--- src/rtl/l2_req_arbiter_if.sv ---
// L2 request/response channel between the L1 request arbiter and the L2.
// master = arbiter side, slave = L2 side.
interface l2_req_arbiter_if #(
  parameter int WIDTH = 32,
  parameter int TIDW  = 2
);
  logic             l2_req_valid;
  logic             l2_req_ready;
  logic [WIDTH-1:0] l2_req_addr;
  logic [TIDW-1:0]  l2_req_tid;
  logic             l2_req_spec;
  logic             l2_valid_rsp;
  logic [TIDW-1:0]  l2_tid;

  modport master (
    output l2_req_valid, l2_req_addr, l2_req_tid, l2_req_spec,
    input  l2_req_ready, l2_valid_rsp, l2_tid
  );

  modport slave (
    input  l2_req_valid, l2_req_addr, l2_req_tid, l2_req_spec,
    output l2_req_ready, l2_valid_rsp, l2_tid
  );
endinterface

--- src/rtl/l2_req_arbiter.sv ---
// Shares the single L2 request port among the per-thread L1 I-caches.
// Class priority branch > refill > prefetch, round-robin within a class,
// one request outstanding, watchdog on the tagged response.
module l2_req_arbiter #(
  parameter int NTHR     = 4,
  parameter int WIDTH    = 32,
  parameter int MAX_WAIT = 64
) (
  input  logic                  clock,
  input  logic                  reset,
  input  logic [NTHR-1:0]       br_req,
  input  logic [NTHR-1:0]       req_refill,
  input  logic [NTHR-1:0]       req_spec,
  input  logic [NTHR*WIDTH-1:0] req_addr,
  l2_req_arbiter_if.master      l2,
  output logic                  busy,
  output logic                  timeout_err
);
  localparam int TIDW = (NTHR > 1) ? $clog2(NTHR) : 1;
  localparam int CW   = $clog2(MAX_WAIT);
  localparam int LW   = WIDTH - 4;

  typedef enum logic [1:0] {IDLE, ISSUE, WAIT} state_t;

  state_t                       state, state_n;
  logic   [TIDW-1:0]            rr_ptr;
  logic   [CW-1:0]              wait_cnt;
  logic   [TIDW-1:0]            tid_q;
  logic   [WIDTH-1:0]           addr_q;
  logic                         spec_q;
  logic                         valid_q;
  logic                         busy_q;
  logic                         tmo_q;

  logic [NTHR-1:0][WIDTH-1:0]   dem_addr;
  logic [NTHR-1:0][WIDTH-1:0]   spc_addr;
  logic [NTHR-1:0]              cls_vec;
  logic                         pick_spec;
  logic [TIDW-1:0]              pick_tid;
  logic [TIDW-1:0]              scan_idx;
  logic                         found;
  logic                         any_req;
  logic                         rsp_hit;
  logic                         expire;

  // Line addresses per thread; prefetch targets the next line, wrapping
  // within the line-index field so nothing carries out of the address.
  for (genvar t = 0; t < NTHR; t++) begin : g_thr
    logic [LW-1:0] line;
    assign line        = req_addr[t*WIDTH+4 +: LW];
    assign dem_addr[t] = {line, 4'b0};
    assign spc_addr[t] = {LW'(line + 1'b1), 4'b0};
  end

  // Offset bits inside a line never reach the L2.
  logic unused_addr_lo;
  always_comb begin
    unused_addr_lo = 1'b0;
    for (int t = 0; t < NTHR; t++) unused_addr_lo ^= ^req_addr[t*WIDTH +: 4];
  end

  assign any_req = |(br_req | req_refill | req_spec);

  // Winner: highest non-empty class, then first set bit from rr_ptr upward.
  // A thread with branch and refill both set is just one branch request.
  always_comb begin
    pick_spec = 1'b0;
    cls_vec   = br_req;
    if (|br_req)          cls_vec = br_req;
    else if (|req_refill) cls_vec = req_refill;
    else begin
      cls_vec   = req_spec;
      pick_spec = 1'b1;
    end
    pick_tid = '0;
    scan_idx = '0;
    found    = 1'b0;
    for (int i = 0; i < NTHR; i++) begin
      scan_idx = rr_ptr + TIDW'(i);
      if (!found && cls_vec[scan_idx]) begin
        found    = 1'b1;
        pick_tid = scan_idx;
      end
    end
  end

  // Responses only count in WAIT, so one arriving with the handshake is dropped.
  assign rsp_hit = (state == WAIT) && l2.l2_valid_rsp && (l2.l2_tid == tid_q);
  assign expire  = (state == WAIT) && (wait_cnt == CW'(MAX_WAIT - 1));

  // Next-state logic.
  always_comb begin
    state_n = state;
    case (state)
      IDLE:    if (any_req) state_n = ISSUE;
      ISSUE:   if (l2.l2_req_ready) state_n = WAIT;
      WAIT:    if (rsp_hit || expire) state_n = IDLE;
      default: state_n = IDLE;
    endcase
  end

  // State register plus outputs registered alongside it.
  always_ff @(posedge clock or negedge reset) begin
    if (!reset) begin
      state   <= IDLE;
      valid_q <= 1'b0;
      busy_q  <= 1'b0;
    end else begin
      state   <= state_n;
      valid_q <= (state_n == ISSUE);
      busy_q  <= (state_n != IDLE);
    end
  end

  // Winner latch, wait counter, round-robin pointer and sticky timeout.
  always_ff @(posedge clock or negedge reset) begin
    if (!reset) begin
      tid_q    <= '0;
      addr_q   <= '0;
      spec_q   <= 1'b0;
      wait_cnt <= '0;
      rr_ptr   <= '0;
      tmo_q    <= 1'b0;
    end else begin
      if (state == IDLE && any_req) begin
        tid_q  <= pick_tid;
        addr_q <= pick_spec ? spc_addr[pick_tid] : dem_addr[pick_tid];
        spec_q <= pick_spec;
      end
      wait_cnt <= (state == WAIT) ? wait_cnt + 1'b1 : '0;
      if (rsp_hit || expire) rr_ptr <= tid_q + 1'b1;
      if (expire && !rsp_hit) tmo_q <= 1'b1;
    end
  end

  assign l2.l2_req_valid = valid_q;
  assign l2.l2_req_addr  = addr_q;
  assign l2.l2_req_tid   = tid_q;
  assign l2.l2_req_spec  = spec_q;
  assign busy            = busy_q;
  assign timeout_err     = tmo_q;
endmodule

--- src/flat_wrapper.sv ---
// flat-port wrapper written by rule: the top's interface ports become plain ports
module l2_req_arbiter_flat 
#(
  parameter int NTHR     = 4,
  parameter int WIDTH    = 32,
  parameter int MAX_WAIT = 64
)
  (clock, reset, br_req, req_refill, req_spec, req_addr, busy, timeout_err, l2_l2_req_valid, l2_l2_req_addr, l2_l2_req_tid, l2_l2_req_spec, l2_l2_req_ready, l2_l2_valid_rsp, l2_l2_tid);
  l2_req_arbiter_if #(.WIDTH(WIDTH), .TIDW(2)) l2_i ();
  input  logic clock;
  input  logic reset;
  input  logic [NTHR-1:0] br_req;
  input  logic [NTHR-1:0] req_refill;
  input  logic [NTHR-1:0] req_spec;
  input  logic [NTHR*WIDTH-1:0] req_addr;
  output logic busy;
  output logic timeout_err;
  output wire logic [$bits(l2_i.l2_req_valid)-1:0] l2_l2_req_valid;
  output wire logic [$bits(l2_i.l2_req_addr)-1:0] l2_l2_req_addr;
  output wire logic [$bits(l2_i.l2_req_tid)-1:0] l2_l2_req_tid;
  output wire logic [$bits(l2_i.l2_req_spec)-1:0] l2_l2_req_spec;
  input wire logic [$bits(l2_i.l2_req_ready)-1:0] l2_l2_req_ready;
  input wire logic [$bits(l2_i.l2_valid_rsp)-1:0] l2_l2_valid_rsp;
  input wire logic [$bits(l2_i.l2_tid)-1:0] l2_l2_tid;
  assign l2_l2_req_valid = l2_i.l2_req_valid;
  assign l2_l2_req_addr = l2_i.l2_req_addr;
  assign l2_l2_req_tid = l2_i.l2_req_tid;
  assign l2_l2_req_spec = l2_i.l2_req_spec;
  assign l2_i.l2_req_ready = l2_l2_req_ready;
  assign l2_i.l2_valid_rsp = l2_l2_valid_rsp;
  assign l2_i.l2_tid = l2_l2_tid;
  l2_req_arbiter #(.NTHR(NTHR), .WIDTH(WIDTH), .MAX_WAIT(MAX_WAIT)) u_core (.clock(clock), .reset(reset), .br_req(br_req), .req_refill(req_refill), .req_spec(req_spec), .req_addr(req_addr), .l2(l2_i), .busy(busy), .timeout_err(timeout_err));
endmodule
--- config.mk ---
export PLATFORM = ihp-sg13g2
export DESIGN_NAME = l2_req_arbiter_flat
export DESIGN_NICKNAME = d
export VERILOG_FILES = /design/src/rtl/l2_req_arbiter_if.sv /design/src/rtl/l2_req_arbiter.sv /design/src/flat_wrapper.sv
export SDC_FILE = /design/constraint.sdc
export NUM_CORES = 1
export LEC_CHECK = 0
export ABC_AREA = 1
export BUFFER_PORTS_ARGS = -buffer_cell sg13g2_buf_2
export CORE_MARGIN = 22
export CORE_UTILIZATION = 50
export CTS_CLUSTER_DIAMETER = 50
export CTS_CLUSTER_SIZE = 7
export DETAILED_ROUTE_END_ITERATION = 10
export GPL_TIMING_DRIVEN = 1
export PLACE_DENSITY = 0.75
export SLEW_MARGIN = 25
export SYNTH_ARGS = -nofsm -noshare
export SYNTH_HDL_FRONTEND = slang
export SYNTH_SLANG_ARGS = --single-unit
--- constraint.sdc ---
create_clock -name clock -period 2.02 [get_ports clock]
set_input_delay 0.404 -clock clock [delete_from_list [all_inputs] [get_ports clock]]
set_output_delay 0.404 -clock clock [all_outputs]
set_load 0.05 [all_outputs]
==> run summary, run 1 <==
In the routed layout, each cell is associated on average with a via count of 5.47. In the final layout, flip-flops and latches occupy 2110 µm². The worst setup path is of the input port to flip-flop kind. The worst hold-check slack was 0.277 ns; the number of synthesis warnings was 1. The wire length per cell after detailed routing is 22.3 µm. During tapcell insertion the tool placed 0 well taps.

The floorplan has 35 rows. The initial antenna violation count was 0. The run gives 43 as the clock sink count. Counting tap cells, the placed design contains a total of 1,197 instances. The worst ir drop on vdd was 13.5 mV. The overall routing resource usage is 10.9%, and the minimum clock period is 1.93 ns. The floorplan die height was 181 µm; the level count of the clock H-tree was 3. Max-cap violations in this run came to 0. The run gives 0 as the number of hold buffers added after CTS. The worst register-to-register path has a setup slack of 0.19 ns. For the number of max-slew violations in the final report, the log shows 0. The first TritonRoute pass finished after 4 iterations. Setup repair after global routing could not meet its margin everywhere.

After clock tree synthesis, the clock-pin slew on the worst setup and hold paths is 0.05 ns. Data on the critical path is required at its endpoint by 2.14 ns. The area growth from synthesis to layout is 33.5%. The max-fanout violation count was 0.

Power spread over the standard cell area amounts to 562 nW/µm². Ranked by total cell area, the synthesized netlist is headed by sg13g2_dfrbpq_1, sg13g2_nand2_1, sg13g2_nand3_1. The routed layout has 6,631 vias.

During I/O placement, the number of pins put on the boundary was 184. The number of hold-slack violations in the final timing report is 0. The tools report the fmax as 0.517 GHz. The share of synthesized area in the top cell type comes to 22.5%. In the final design database the tool counted 1,356 nets. Entering global routing, the biggest net connects 9 pins. Synthesized cell area: 9340 µm². Cell with the biggest individual delay on the critical path: sg13g2_nand3_1. For the number of antenna-violating nets in the routed design, the log shows 0. The logic depth of the worst register-to-register path is 16.

The worst path uses 95.7% of the clock period. The total power is 7.01 mW, and the chip width is 181 µm. Input and output buffers added on the ports amount to 163. The run gives 0.24 ns as the source-to-sink clock delay at the later pin of the worst-skew pair. STA classifies the critical path endpoint as a flip-flop.

Total core area: 18,000 µm². TritonCTS built the clock tree. For this run, the register share of the synthesized area comes to 22.5%. After detailed routing, the total wire length is 27,100 µm. The setup slack after layout is 0.0875 ns, and the largest stage delay on the critical path is 0.15 ns. The tools report the headroom to the max-slew limit as 88.0%.

The root buffer cell chosen for the clock tree is sg13g2_buf_4. The tools report the unique cell type count in the Yosys netlist as 32. The cell count after synthesis came out at 871. At the worst endpoint, the arrival time is 2.05 ns. Flop and latch count out of synthesis: 43. The worst setup path endpoint is u_core.l2.l2_req_addr[22]. The library cell with the largest summed area after synthesis is sg13g2_dfrbpq_1. The tightest min-delay check is of the flip-flop to flip-flop type. Fraction of final layout cells with drive strength greater than 1: 21.8%. Across the routed clock network, the largest skew measured is 0.00946 ns.

Capturing point of the worst reg2reg path: u_core.l2.l2_req_addr[22]. OpenSTA, run right after detailed placement, puts the worst setup slack at -0.152 ns. The run gives 0 as the diode insertion count for antenna repair.

The remaining global-route overflow came out at 0. The first global-routing pass estimated 41,700 µm of wire. The average instance area after synthesis works out to 10.7 µm².

The number of global-route vias before repair is 6,583. Along the worst path, the maximum fanout reaches 8. The flow ran to the end, and the final reports show no timing, DRC or antenna violations. The number of remaining DRC errors was 0; the area of the multi-input gates was 6320 µm².

The number of fillers in the final layout is 1,025. For this configuration, the core starts out at a cell density of 51.8%. Once detailed placement completed, the half-perimeter wirelength came to 23,300 µm.

At the pin with the least slew margin, the transition time is 0.300 ns. In this run the static leakage power is 403 nW. The die outline area came out at 32,600 µm². Cell with the most instances on the worst path: sg13g2_nor2_1. The number of standard cells in the layout, taps in and fillers out was 1,213. The run gives 9 as the CTS buffer count.

The run gives 0.557 as the global placer's final weighted congestion. For this block, the initial DRC count from the detailed router was 313. The worst-case clock buffer depth was 2.

The count of final setup violators is 0. The critical register-to-register path startpoint is u_core.rr_ptr[0]. Traced cell by cell, the critical path runs through buf_2, nor2_2, nand2_2, nor2b_2, nand3_1, nand3_1, nand2_2, buf_1, nor2_1, nor2_1, nor2_1, nand3_1, buf_8, buf_2, buf_1, o21ai_1, nor3_1, nor3_1, nor2_1. The worst setup path is launched from an input port. The launch point of the worst path is br_req[2].
[final cells by class]
class | instances | area share (%)
clock buffer | 9 | 1.05
inverter | 108 | 4.79
tie | 4 | 0.233
sequential | 43 | 16.9
clock inverter | 5 | 0.218
timing repair buffer | 361 | 26.2
multi-input combinational | 683 | 50.6
[state kept, by name, summed over array words and instances, names as in the netlist]
register and flops:
u_core.timeout_err 1, u_core.l2.l2_req_tid 2, u_core.l2.l2_req_valid 1, u_core.state 1, u_core.wait_cnt 6, u_core.l2.l2_req_spec 1, u_core.l2.l2_req_addr 28, u_core.rr_ptr 2
u_core.busy 1
[cells by family after synthesis]
kind of cell	after synthesis	synth area share (%)
xor+xnor	48	7.46
simple gates	495	45.3
flops	43	22.5
compound gates	140	14.1
other cells	1	0.0777
buf+inv	144	10.5
[report_power, final]
part | total, mW | internal, mW | switching, mW
logic | 4.81 | 1.96 | 2.84
registers | 1.81 | 1.68 | 0.135
clock network | 0.392 | 0.172 | 0.220
[cell usage after synthesis, drive strengths merged]
library cell	instances
inv	108
and2	2
nand3	125
nand4	17
dfrbpq	43
o21ai	64
buf	36
nand3b	7
or2	4
nor4	5
xor2	12
nor2b	15
tielo	1
nor3	29
a21oi	60
nor2	82
nand2	182
and3	3
a21o	9
xnor2	36
nand2b	24
a22oi	7
[per-layer routing]
metal	GRT usage [%]	routed length, µm
Metal5	0	0
Metal4	0.328	1150
Metal2	26.0	13400
Metal3	18.3	12500
[worst max-delay path, delay by kind of cell]
family / cells / cell delay, ns
simple gates: 13 / 1.11
buf+inv: 5 / 0.49
compound gates: 1 / 0.05
[metrics by stage]
step	cell area, µm²	setup TNS [ns]	util, %
floorplan	9360	0	-
global placement	12200	-1.91	67.7
detailed placement	12200	-2.99	67.7
CTS	12400	0	68.6
global route	12500	-0.296	69.2
finish	12500	0	69.2
[timing repair]
| action | CTS | global route |
|---|---|---|
| resized for setup | 0 | 18 |
| hold endpoints to repair | 0 | 0 |
| setup endpoints to repair | 0 | 26 |
| setup buffers | 0 | 2 |
[placed cells by master, fill, tap and decap left out, drive strengths merged]
cell type / count
xor2: 12
a21o: 9
nor2b: 15
and3: 3
o21ai: 64
buf: 370
nand3b: 7
tielo: 4
nor2: 82
nor3: 29
nand2: 182
and2: 2
nor4: 5
nand2b: 24
dfrbpq: 43
nand3: 125
inv: 113
nand4: 17
or2: 4
xnor2: 36
a21oi: 60
a22oi: 7
[worst min path at each step]
stage | from | endpoint | depth (start not counted)
6_report | u_core.wait_cnt[0] | u_core.wait_cnt[0] | 1
5_1_grt | u_core.wait_cnt[0] | u_core.wait_cnt[0] | 1
4_1_cts | u_core.wait_cnt[0] | u_core.wait_cnt[0] | 1
3_5_place_dp | u_core.wait_cnt[0] | u_core.wait_cnt[0] | 1
3_3_place_gp | u_core.wait_cnt[0] | u_core.wait_cnt[0] | 1
2_1_floorplan | u_core.wait_cnt[0] | u_core.wait_cnt[0] | 1
(Power assumes the default switching activity.)
==> inputs of run 2 (changes only) <==
Settings changed: HOLD_SLACK_MARGIN from default to 0.05.
Clock period 2.02 ns to 2.4 ns, I/O delays scaled along.
==> run 2 against run 1 <==
Via count decreased by 7.0%. Global-route usage is 0.44 points lower. Clock power is 16% lower. First-iteration DRC count up 2.9%. Critical endpoint is now u_core.l2.l2_req_addr[29]. Largest cell class unchanged. Largest power group unchanged.
==> run summary, run 2 (same netlist as run 1, synthesis figures left out) <==
Global routing finished with a remaining overflow of 0. The tool flagged a number of max-cap violations equal to 0. CTS buffer count: 9.

Setup repair after global routing left no endpoint under its margin. The chip width was 181 µm. Headroom to the max-slew limit came out at 87.2%. For the diode insertion count for antenna repair, the log shows 0. TritonCTS built the clock tree. Global routing consumed, on the Metal2 layer, 25.2% of the routing resources. Wire length per cell after detailed routing: 23.6 µm. In this run the most used layer during global routing was Metal2.

On the final layout, the worst clock skew is 0.0111 ns. The kind of critical path was input port to flip-flop. Before antenna repair, the detailed router went through 5 iterations.

The final route contains 6,164 vias. Of all nets on the critical path, the largest fanout is 7. At the end of routability-driven placement, the weighted congestion stood at 0.566. Final standard cell utilization of the core: 62.7%.

The number of hold buffers added after CTS was 0. In this run the power density over the cells is 477 nW/µm². The logic depth of the worst register-to-register path came out at 16. The run gives 17.5% as the Metal3 track utilization from global routing.

In this run the static leakage power is 452 nW. In the final design database the tool counted 1,238 nets. The minimum clock period works out to 2.18 ns. The instance count along the most critical hold path came out at 1.

In this run the critical register-to-register path is launched from u_core.rr_ptr[0]. Before CTS, the worst setup slack after placement is 0.0251 ns. The source-to-sink clock delay at the later pin of the worst-skew pair was 0.24 ns. Leaving out fill and tap cells, the most frequent cell in the layout is sg13g2_buf_2. The tools report the kind of start point of the critical path as an input port. The H-tree was split into 3 levels. Worst min-delay path startpoint: u_core.wait_cnt[0]. The via count normalized by instance count works out to 5.63.

For this block, the routed nets add up to 25,800 µm of wire. The logs give 0 for the count of final setup violators and 16.7 mV for the worst ir drop on vdd. The flow ran to the end, and the final reports show no timing, DRC or antenna violations. The total of cells resized after clock tree synthesis was 0; the number of standard cells in the layout, taps in and fillers out was 1,095. The worst hold path belongs to the class flip-flop to flip-flop. The initial antenna violation count is 0, and the largest net degree at the start of global routing is 9.

Die outline area: 32,600 µm². Clock tree root buffer cell: sg13g2_buf_4. The number of max-slew violations in the final report is 0.

The Metal4 usage is 0.0956%. From synthesis to final layout, the design area changed by 21.1%. The layout has 1,114 filler cells. Derived from the worst setup path, the maximum achievable clock frequency is 0.460 GHz.

The setup check on the worst reg-to-reg path leaves a slack of 0.51 ns. The destination of the worst hold path was u_core.wait_cnt[0]. The tree built by TritonCTS fans out to 43 sinks. For the max-fanout violation count, the log shows 0.

The kind of end point of the critical path was a flip-flop. The number of remaining DRC errors is 0, and the data required time of the critical path is 2.51 ns. Including well taps, the total number of placed cells is 1,081. The number of global-route vias before repair is 6,151.

The first routing iteration left 322 violations. From bottom edge to top edge, the die measures 181 µm. For the worst setup path, the data arrival time is 2.29 ns.

Summed over all nets, the half-perimeter wirelength after detailed placement is 22,400 µm. For this configuration, the core starts out at a cell density of 51.8%. Post-CTS timing repair inserted 0 buffers for setup. The library cells used most frequently in the layout, excluding fill and tap cells, are sg13g2_buf_2, sg13g2_nand2_1, sg13g2_nand3_1, sg13g2_inv_1, sg13g2_nor2_1. Flip-flop count of the largest register after layout: 28. The fraction of final layout cells with drive strength greater than 1 came out at 20.4%. The first global-routing pass estimated 39,500 µm of wire. Pin placement for this block handled 184 I/O pins. Of the available clock period, the critical path in the final layout requires 90.7%. The design received a total of 0 well taps at floorplan. Port buffering added 163 buffers.

The total core area was 18,000 µm². For the pin with the worst max-slew slack, the measured transition is 0.321 ns. In this run the deepest clock path goes through 2 buffers. The logs give 0 for the number of hold-slack violations in the final timing report and 10.5% for the overall routing resource usage. Clock-pin slew was measured on the worst setup and hold paths at 0.05 ns. The logs give 35 for the number of rows in the core area and 0 ns for the aggregate negative setup slack. The capturing point of the worst reg2reg path was u_core.l2.l2_req_addr[29].

Setup slack closes at 0.224 ns. Once detail routing completed, the nets flagged for antenna violations numbered 0.
## run 2: final cells by class
type,count,area (µm²),area share [%]
Clock buffer,9,131,1.16
Sequential cell,43,2110,18.6
Clock inverter,5,27.2,0.241
Tie cell,4,29.0,0.257
Inverter,108,597,5.28
Timing Repair Buffer,243,2170,19.2
Multi-Input combinational cell,683,6250,55.3
## run 2: where the power goes
group          switching, mW  internal, mW
registers              0.106          1.41
clock network          0.183         0.145
logic                   2.30          1.25
total                   2.59          2.80
## run 2: worst max-delay path, cell delays in order
cell            delay, ns
sg13g2_buf_2         0.06
sg13g2_nor2_2        0.06
sg13g2_nand2_1       0.08
sg13g2_nor2b_2       0.10
sg13g2_nand3_1       0.15
sg13g2_nand3_1       0.09
sg13g2_nand2_2       0.08
sg13g2_nand2_1       0.08
sg13g2_nor2_1        0.06
sg13g2_nand2_1       0.04
sg13g2_nand3_1       0.11
sg13g2_nand2_1       0.16
sg13g2_buf_1         0.14
sg13g2_buf_1         0.16
sg13g2_nand2_1       0.09
sg13g2_nor2_1        0.07
sg13g2_nor2_1        0.05
sg13g2_nand2_1       0.04
sg13g2_nand3_1       0.07
sg13g2_nand2_1       0.07
sg13g2_nand2_1       0.05
## run 2: worst max-delay path by stage
stage	startpoint	end	cells past startpoint
floorplan	br_req[2]	u_core.l2.l2_req_addr[12]	20
global placement	br_req[2]	u_core.l2.l2_req_addr[19]	17
detailed placement	req_addr[69]	u_core.l2.l2_req_addr[31]	14
CTS	br_req[2]	u_core.l2.l2_req_addr[29]	21
global route	br_req[2]	u_core.l2.l2_req_addr[29]	21
finish	br_req[2]	u_core.l2.l2_req_addr[29]	21
## run 2: per-layer routing
metal	routed length, µm	vias to the layer above
Metal4	932	2
Metal5	11	-
Metal3	12100	155
Metal1	-	3328
Metal2	12800	2679
## run 2: through the flow
stage / hold slack, ns / total power [mW] / cell area [µm²]
CTS: 0.285 / 5.35 / 11300
global route: 0.308 / 5.78 / 11300
floorplan: 0.246 / 3.95 / 9360
global placement: 0.260 / 4.98 / 11200
finish: 0.281 / 5.39 / 11300
detailed placement: 0.271 / 5.01 / 11200
==> inputs of run 3 (changes only) <==
Settings changed: CELL_PAD_IN_SITES_DETAIL_PLACEMENT from default to 0, CELL_PAD_IN_SITES_GLOBAL_PLACEMENT from default to 1, CORE_UTILIZATION 50 to 42, PLACE_DENSITY 0.75 to 0.87.
==> run 3 against run 2 <==
Routed wire length up 3.0%. Sequential cell count unchanged. Die area is 14% higher. Via count fell by 0.84%. Combinational power hardly changed. Critical path type unchanged.
==> run summary, run 3 (same netlist as run 1, synthesis figures left out) <==
The final standard cell utilization of the core came out at 51.9%. The register with the most flip-flops in the layout has 28 of them. Along the worst path, the maximum fanout reaches 8. The post-route fraction of the period consumed by the critical path was 90.0%; the fmax was 0.463 GHz. In this run the vertical extent of the chip is 193 µm. The library cells used most frequently in the layout, excluding fill and tap cells, are sg13g2_buf_2, sg13g2_nand2_1, sg13g2_nand3_1, sg13g2_inv_1, sg13g2_nor2_1. The tools report the total core area as 21,900 µm². Worst-case clock buffer depth: 2. The wire-length estimate of the detail-placed layout is 23,000 µm.

The total wirelength of the detailed-routed design is 26,600 µm. STA classifies the critical path endpoint as a flip-flop. The worst hold path belongs to the class flip-flop to flip-flop. Wire segments on Metal3 add up to 12,200 µm in the final route. The via count normalized by instance count came out at 5.59. Entering global routing, the biggest net connects 9 pins.

The minimum clock period was 2.16 ns; the buffer count from post-CTS setup fixing was 0. The overall routing resource usage is 9.41%, and the well-tap cell count is 0. The growth of design area from synthesis to finish was 21.9%; the number of primary I/O pins was 184. The count of buffers added on input and output ports is 163. For this configuration, the core starts out at a cell density of 42.6%.

The logs give 0 for the initial antenna violation count and 1,236 for the number of nets in the finished design. The chip width came out at 193 µm. The register-to-register setup slack was 0.51 ns. After detailed routing, no signal wire sits above Metal4.

Of the cells placed in the final design, the portion with a size suffix greater than 1 is 20.9%. The worst ir drop on vdd came out at 32.3 mV. The flow ran to the end, and the final reports show no timing, DRC or antenna violations.

The clock sink count was 43. The clock tree synthesis step divided the H-tree into 3 levels. The tools report the aggregate negative setup slack as 0 ns.

STA classifies the critical path startpoint as an input port. Excluding fillers, the count of instances in the completed layout stands at 1,093. The count of nets left with antenna violations once routing finished came out at 0. For the total power, the log shows 5.56 mW.

Launch point of the worst path: br_req[2]. The wire length per cell after detailed routing was 24.3 µm. The run gives 0 as the number of hold buffers added after CTS.

For the total instance count after detailed placement, the log shows 1,079. Setup violations remaining at the end of the flow were counted as 0. Summing all flip-flop and latch instances after layout gives 2110 µm².

Setup repair after global routing left no endpoint under its margin. The wire length on Metal2 is 13,500 µm, and the worst clock skew is 0.00436 ns. The transition time at the pin with the least slew margin works out to 0.462 ns. After detailed routing, the number of remaining DRC violations is 0. The first detailed-routing pass ran for 4 iterations. The run gives 0 as the diode insertion count for antenna repair. TritonCTS built the clock tree.

Worst min-delay path startpoint: u_core.wait_cnt[0]. The number of global-route vias before repair is 6,209. The clock slew seen by the registers of the worst setup and hold paths was 0.03 ns; the leakage power figure was 686 nW. For the first-pass GRT wire length, the log shows 39,700 µm.

Fill cells in the final layout number 1,452. The worst setup path is of the input port to flip-flop kind. The source-to-sink clock delay at the later pin of the worst-skew pair came out at 0.18 ns. The number of max-slew violations in the final report was 0. The first routing iteration left 312 violations.

The run gives 0 as the max-fanout violation count. Clock tree synthesis selected as its root buffer the cell sg13g2_buf_8. At the worst endpoint, the required time is 2.45 ns. Routability-driven placement finished with a final weighted congestion of 0.559.

After global routing the overflow that remains totals 0. The multi-input combinational cells in the finished layout cover a total of 6250 µm². The floorplan step defined a die boundary enclosing 37,300 µm². The number of hold-slack violations in the final timing report came out at 0. The areal power density over the cells came out at 488 nW/µm². The floorplan has 39 rows. The critical register-to-register path startpoint was u_core.rr_ptr[0]. The CTS buffer count is 9, and the routed length on Metal4 is 816 µm. Detailed-route via count: 6,112. The library cell used most frequently in the layout, excluding fill and tap cells, is sg13g2_buf_2. The headroom to the max-slew limit was 81.6%; the arrival time at the worst endpoint was 2.21 ns. The number of violations of the max-capacitance limit was 0; the total of cells resized after clock tree synthesis was 0.
[run 3: cell types whose count changed in the layout (fill, tap and decap cells not counted), sizes merged]
cell  before  now
buf      252  250
[run 3: cell type report]
| cell class | instances | area share (%) |
|---|---|---|
| multi-input combinational | 683 | 54.9 |
| timing repair buffer | 241 | 19.0 |
| sequential | 43 | 18.5 |
| inverter | 108 | 5.24 |
| clock buffer | 9 | 1.86 |
| tie | 4 | 0.255 |
| clock inverter | 5 | 0.239 |
[run 3: layer usage]
layer	GRT usage [%]	vias up
Metal5	0	-
Metal4	0	0
Metal3	15.7	106
Metal2	22.8	2682
Metal1	-	3324
[run 3: critical path: stages]
cell	delay (ns)
sg13g2_buf_2	0.07
sg13g2_nor2_2	0.06
sg13g2_nand2_1	0.08
sg13g2_nor2b_2	0.10
sg13g2_nand2_2	0.21
sg13g2_nor2_1	0.17
sg13g2_inv_1	0.09
sg13g2_nor2_1	0.11
sg13g2_inv_1	0.05
sg13g2_nor2_1	0.10
sg13g2_inv_1	0.06
sg13g2_nor3_2	0.13
sg13g2_nand3_1	0.15
sg13g2_xor2_1	0.11
sg13g2_nand2_1	0.06
sg13g2_a22oi_1	0.11
sg13g2_a21oi_1	0.08
[run 3: worst paths after layout]
| check | end | cells past startpoint |
|---|---|---|
| min in group asynchronous | u_core.l2.l2_req_addr[21] | 1 |
| hold / removal | u_core.wait_cnt[0] | 1 |
| setup reg to reg | u_core.l2.l2_req_addr[14] | 14 |
| max in group asynchronous | u_core.l2.l2_req_addr[18] | 3 |
| hold reg to reg | u_core.wait_cnt[0] | 1 |
| setup / recovery | u_core.l2.l2_req_addr[16] | 17 |
[run 3: metrics by stage]
step                cell area, µm²  worst slack (ns)  hold WS (ns)
floorplan                     9360             0.481         0.246
global placement             11100            0.0794         0.256
detailed placement           11100            0.0215         0.262
CTS                          11400             0.201         0.270
global route                 11400            0.0219         0.288
finish                       11400             0.240         0.267
[run 3: where the power goes]
part	total, mW	switching [mW]	internal (mW)
clock	0.496	0.213	0.282
sequential	1.53	0.114	1.42
combinational	3.53	2.28	1.25
total	5.56	2.61	2.95
